## config.mk

```make
export PLATFORM = ihp-sg13g2
export DESIGN_NAME = booth_seq_accumulator
export DESIGN_NICKNAME = d
export VERILOG_FILES = /design/src/rtl/booth_seq_pkg.sv /design/src/rtl/booth_pp_sel.sv /design/src/rtl/booth_seq_accumulator.sv
export SDC_FILE = /design/constraint.sdc
export NUM_CORES = 1
export LEC_CHECK = 0
export BUFFER_PORTS_ARGS = -buffer_cell sg13g2_buf_2
export CORE_ASPECT_RATIO = 0.8
export CORE_MARGIN = 24
export CORE_UTILIZATION = 25
export CTS_BUF_LIST = sg13g2_buf_8
export DETAILED_ROUTE_END_ITERATION = 7
export GPL_ROUTABILITY_DRIVEN = 0
export SYNTH_ARGS = -nofsm -noshare
export SYNTH_HDL_FRONTEND = slang
export SYNTH_HIERARCHICAL = 1
export SYNTH_SLANG_ARGS = --single-unit
```

## constraint.sdc

```tcl
create_clock -name clk -period 2.14 [get_ports clk]
set_input_delay 0 -clock clk [delete_from_list [all_inputs] [get_ports clk]]
set_output_delay 0 -clock clk [all_outputs]
set_load 0.005 [all_outputs]
```

## src/rtl/booth_seq_pkg.sv

```systemverilog
// booth_seq_pkg
//   Shared types for the sequential radix-4 Booth multiply-accumulate stage.
//   - state_t       : FSM state encoding (IDLE, RUN, DONE)
//   - booth_digit_t : Booth digit encoding (ZERO, P1, P2, M1, M2)
//   - booth_decode  : maps a multiplier triplet {b[2i+1], b[2i], b[2i-1]}
//                     to its Booth digit
package booth_seq_pkg;

  typedef enum logic [1:0] {
    IDLE = 2'd0,
    RUN  = 2'd1,
    DONE = 2'd2
  } state_t;

  typedef enum logic [2:0] {
    ZERO = 3'd0,
    P1   = 3'd1,
    P2   = 3'd2,
    M1   = 3'd3,
    M2   = 3'd4
  } booth_digit_t;

  function automatic booth_digit_t booth_decode(input logic [2:0] triplet);
    booth_digit_t d;
    case (triplet)
      3'b001, 3'b010: d = P1;
      3'b011:         d = P2;
      3'b100:         d = M2;
      3'b101, 3'b110: d = M1;
      default:        d = ZERO; // 000 and 111
    endcase
    return d;
  endfunction

endpackage

```

## src/rtl/booth_pp_sel.sv

```systemverilog
// booth_pp_sel
//   Combinational Booth partial-product selector.
//   Ports:
//     triplet [2:0]         multiplier bit triplet for the current digit
//     mcand   [2*WIDTH-1:0] sign-extended multiplicand A
//     pp      [2*WIDTH-1:0] selected partial product: 0, +A, +2A, -A or -2A
//   All values are two's complement modulo 2^(2*WIDTH); 2A always fits
//   because mcand carries WIDTH bits of sign extension.
module booth_pp_sel
  import booth_seq_pkg::*;
#(
  parameter int WIDTH = 4
) (
  input  logic [2:0]         triplet,
  input  logic [2*WIDTH-1:0] mcand,
  output logic [2*WIDTH-1:0] pp
);

  booth_digit_t digit;

  always_comb begin
    digit = booth_decode(triplet);
    pp    = '0;
    case (digit)
      P1:      pp = mcand;
      P2:      pp = mcand << 1;
      M1:      pp = -mcand;
      M2:      pp = -(mcand << 1);
      default: pp = '0;
    endcase
  end

endmodule

```

## src/rtl/booth_seq_accumulator.sv

```systemverilog
// booth_seq_accumulator
//   Sequential radix-4 Booth multiplier: one Booth partial product is added
//   per clock into a 2*WIDTH-bit accumulator. One operation in flight.
//   Ports:
//     clk, rst_n            clock, synchronous active-low reset
//     in_valid / in_ready   operand handshake (a, b two's complement)
//     a, b [WIDTH-1:0]      multiplicand, multiplier
//     out_valid / out_ready product handshake
//     product [2*WIDTH-1:0] signed product a*b
//   Handshakes: a transfer happens on a rising edge where valid && ready.
//   in_ready is high only in IDLE (and never while rst_n is low);
//   out_valid is high only in DONE, with product held stable until the
//   transfer edge.
//   Optional feature: define BOOTH_SEQ_ACCUMULATOR_EARLY_EXIT_EN to leave
//   RUN as soon as the remaining multiplier bits are all zeros or all ones.
//   The FSM state is the internal signal `state` (type state_t).
module booth_seq_accumulator
  import booth_seq_pkg::*;
#(
  parameter int WIDTH = 4
) (
  input  logic                 clk,
  input  logic                 rst_n,
  input  logic                 in_valid,
  output logic                 in_ready,
  input  logic [WIDTH-1:0]     a,
  input  logic [WIDTH-1:0]     b,
  output logic                 out_valid,
  input  logic                 out_ready,
  output logic [2*WIDTH-1:0]   product
);

  localparam int PW = 2 * WIDTH;
  localparam int KW = $clog2(WIDTH);
  localparam logic [KW-1:0] LAST_K = KW'(WIDTH / 2 - 1);

  state_t          state, state_next;
  logic [PW-1:0]   acc;
  logic [PW-1:0]   mcand;
  logic [WIDTH:0]  mplr;
  logic [KW-1:0]   k;
  logic [PW-1:0]   pp;
  logic            exit_now;

  booth_pp_sel #(.WIDTH(WIDTH)) u_pp_sel (
    .triplet (mplr[2:0]),
    .mcand   (mcand),
    .pp      (pp)
  );

`ifdef BOOTH_SEQ_ACCUMULATOR_EARLY_EXIT_EN
  // Remaining triplets all decode to 0 once the shifted multiplier is a
  // pure sign run, so nothing further can change acc.
  assign exit_now = (mplr == '0) || (&mplr);
`else
  assign exit_now = 1'b0;
`endif

  assign in_ready  = rst_n && (state == IDLE);
  assign out_valid = (state == DONE);
  assign product   = acc;

  always_ff @(posedge clk) begin
    if (!rst_n) state <= IDLE;
    else        state <= state_next;
  end

  always_comb begin
    state_next = state;
    case (state)
      IDLE:    if (in_valid) state_next = RUN;
      RUN:     if (exit_now || (k == LAST_K)) state_next = DONE;
      DONE:    if (out_ready) state_next = IDLE;
      default: state_next = IDLE;
    endcase
  end

  always_ff @(posedge clk) begin
    if (!rst_n) begin
      acc   <= '0;
      mcand <= '0;
      mplr  <= '0;
      k     <= '0;
    end else begin
      case (state)
        IDLE: begin
          if (in_valid) begin
            mcand <= {{WIDTH{a[WIDTH-1]}}, a};
            mplr  <= {b, 1'b0};
            acc   <= '0;
            k     <= '0;
          end
        end
        RUN: begin
          if (!exit_now) begin
            // Digit k has weight 4^k, i.e. a left shift of 2k.
            acc  <= acc + (pp << {k, 1'b0});
            mplr <= {{2{mplr[WIDTH]}}, mplr[WIDTH:2]};
            k    <= k + 1'b1;
          end
        end
        default: ;
      endcase
    end
  end

endmodule
```

==> out/results.tsv <==
metric	value	unit
initial antenna violation count	0	
IO Pins	22	
# nets final	344	
count leader, synth	nand2_1	
largest net degree at the start of global routing	9	
max-slew violations	0	
total grt overflow	0	
Worst Hold Class	in -> reg	
vias per cell	6.08	
Worst-path clk slew	0.03	ns
Tmin final	1.98	ns
logic gate share of total power	0.227	
Hold Worst Slack	0.0310	ns
Initial Util	0.262	
die area	28100	um2
arrival time worst endpoint	2.01	ns
final period utilization	0.927	
die height	155	um
post-synthesis simple-gate area fraction	0.327	
sw frac	0.243	
Ys Warns	4	
Leak Pwr	0.609	uW
RSZ-0062 raised after global routing	false	
post-synthesis mux area share	0.0767	
# setup viols final	0	
top cell type's share of synthesized area	0.288	
NetSw	274	uW
CTS Hold Bufs	0	
# DRC	0	
crit path launch	mplr[0]	
Setup crit start kind	flop	
Worst Tran Pin Value	0.351	ns
Core Footprint	13600	um2
Main synth FF type	dfrbpq_1	
cell area after synthesis	3570	um2
worst skew pair latency	0.14	ns
final WL	6940	um
clk buf depth	2	
Sink Count	21	
Port Buf Inserts	21	
htree depth	2	
TNS Setup	0	ns
Metal4 WL post-DR	109	um
sequential area share after synthesis	0.288	
unique cell type count in the Yosys netlist	37	
total track usage	0.0345	
drt pass-1 iters	4	
n_diodes	0	
Max Fclk	0.504	GHz
Clk pwr share	0.250	
complex-gate fraction of the synthesized area	0.211	
Post-Route Skew	0.00257	ns
row count	27	
Yosys top cell by area	dfrbpq_1	
Worst R2R Start	mplr[0]	
kind of critical path	reg -> reg	
crit path max fanout	8	
Iteration-0 DRC Markers	83	
max-fanout violation count	0	
final hold violations	0	
drt wl/cell	20.8	um
worst vdd ir	2910	uV
Well Taps	0	
Chip Width	182	um
remaining antenna violation count	0	
Slew HR	0.860	
internal power	854	uW
#FFs+latches synth	21	
Syn Area/Cell	13.1	um2
DR WL Metal3	3500	um
fraction of synthesized cell area in xor and xnor cells	0.0366	
fraction of layout instances using a drive strength above 1	0.102	
top cells by count, synth	nand2_1, a21oi_1, o21ai_1, nor2_1, nand3_1	
maxcap violations	0	
DPL Wire Length	5580	um
Mapped Cells	272	
required time of the critical path	2.16	ns
first-pass GRT wire length	11600	um
Via Count	2024	
CTS root buffer	buf_8	
largest cells by area after synthesis	dfrbpq_1, a21oi_1, mux2_1, o21ai_1, nand2_1	
Sequential Power Share	0.523	
status	finished, final reports clean	
vias in the first global route	2061	
Syn-to-layout area delta	13.8	%
crit end category	flop	
DR top layer	Metal4	
CTS tree	built	
CTS buffer count	5	
WL Metal2	3330	um
PwrDens	278	nW/um2
Hold Crit Start	a[2]	
largest family of logic cells by synthesized area	simple AND/OR/NAND/NOR gates	
-- cell usage in the layout, fill, tap and decap left out, drive strengths merged --
| master | instances |
|---|---|
| a22oi | 15 |
| or3 | 2 |
| tiehi | 21 |
| nand3 | 22 |
| buf | 50 |
| mux2 | 13 |
| o21ai | 26 |
| a21o | 6 |
| nand2 | 29 |
| or4 | 2 |
| or2 | 5 |
| nor2b | 10 |
| nand2b | 7 |
| inv | 12 |
| nand4 | 2 |
| nor3 | 7 |
| dfrbpq | 21 |
| and4 | 2 |
| a21oi | 26 |
| nand3b | 5 |
| nor4 | 1 |
| nor2 | 26 |
| xor2 | 3 |
| mux4 | 1 |
| xnor2 | 6 |
| a221oi | 3 |
| and2 | 6 |
| and3 | 4 |
-- state kept, by name, summed over array words and instances, names as in the netlist --
register / count
product: 8
mplr: 5
mcand: 4
k: 2
state: 2
-- final timing paths --
check | cells past startpoint | end | slack [ns]
setup / recovery | 12 | product[7] | 0.16
hold / removal | 3 | mcand[2] | 0.03
setup reg to reg | 12 | product[7] | 0.16
hold reg to reg | 2 | mplr[4] | 0.30
-- worst max-delay path: stages, from the launching register on --
cell,delay [ns]
dfrbpq_1,0.23
or2_1,0.20
nor2_1,0.15
a21oi_1,0.11
mux2_1,0.13
o21ai_1,0.07
mux2_1,0.16
mux2_1,0.10
xnor2_1,0.09
or4_1,0.30
a22oi_1,0.13
a21o_1,0.13
nand3_1,0.06
-- timing repair --
action	CTS	global route
resized for setup	0	1
setup buffers	0	4
endpoints found under the setup margin	0	1
-- power groups by stage --
stage | Combinational [uW] | Sequential [uW] | Clock (uW)
floorplan | 195 | 591 | 0
global placement | 249 | 595 | 0
detailed placement | 251 | 595 | 0
CTS | 252 | 591 | 291
global route | 287 | 594 | 311
finish | 256 | 590 | 283
-- layer usage --
| layer | GRT usage | up-vias |
|---|---|---|
| Metal2 | 0.0749 | 896 |
| Metal5 | 0 | - |
| Metal1 | - | 1090 |
| Metal4 | 0 | 0 |
| Metal3 | 0.0638 | 38 |
-- metrics by stage --
step	setup slack (ns)	power [uW]	cell area, um2	instances	utilization
final	0.156	1130	4060	333	0.298
after floorplan	0.167	786	3720	292	-
after detailed placement	0.177	847	3900	321	0.286
after CTS	0.164	1130	4030	329	0.296
after global placement	0.237	843	3900	321	0.286
after global routing	0.00293	1190	4060	333	0.298
-- layout make-up --
cell class | instances | area (um2)
tie cells | 21 | 152
multi-input cells | 229 | 2330
clock inverters | 3 | 16.3
flip-flops and latches | 21 | 1030
clock buffers | 5 | 118
inverters | 9 | 50.8
fillers | 942 | 9560
repair buffers | 45 | 368
-- cells by family (layout without fill, tap and decap cells) --
logic type                Yosys count  count (layout)
buffers and inverters              21              62
and+or+nand+nor                   130             130
AOI/OAI and AO/OA                  76              76
muxes                              14              14
xor gates and xnor gates            9               9
other                               1              21
DFF                                21              21
No activity file was read; power rests on OpenSTA's default activity.
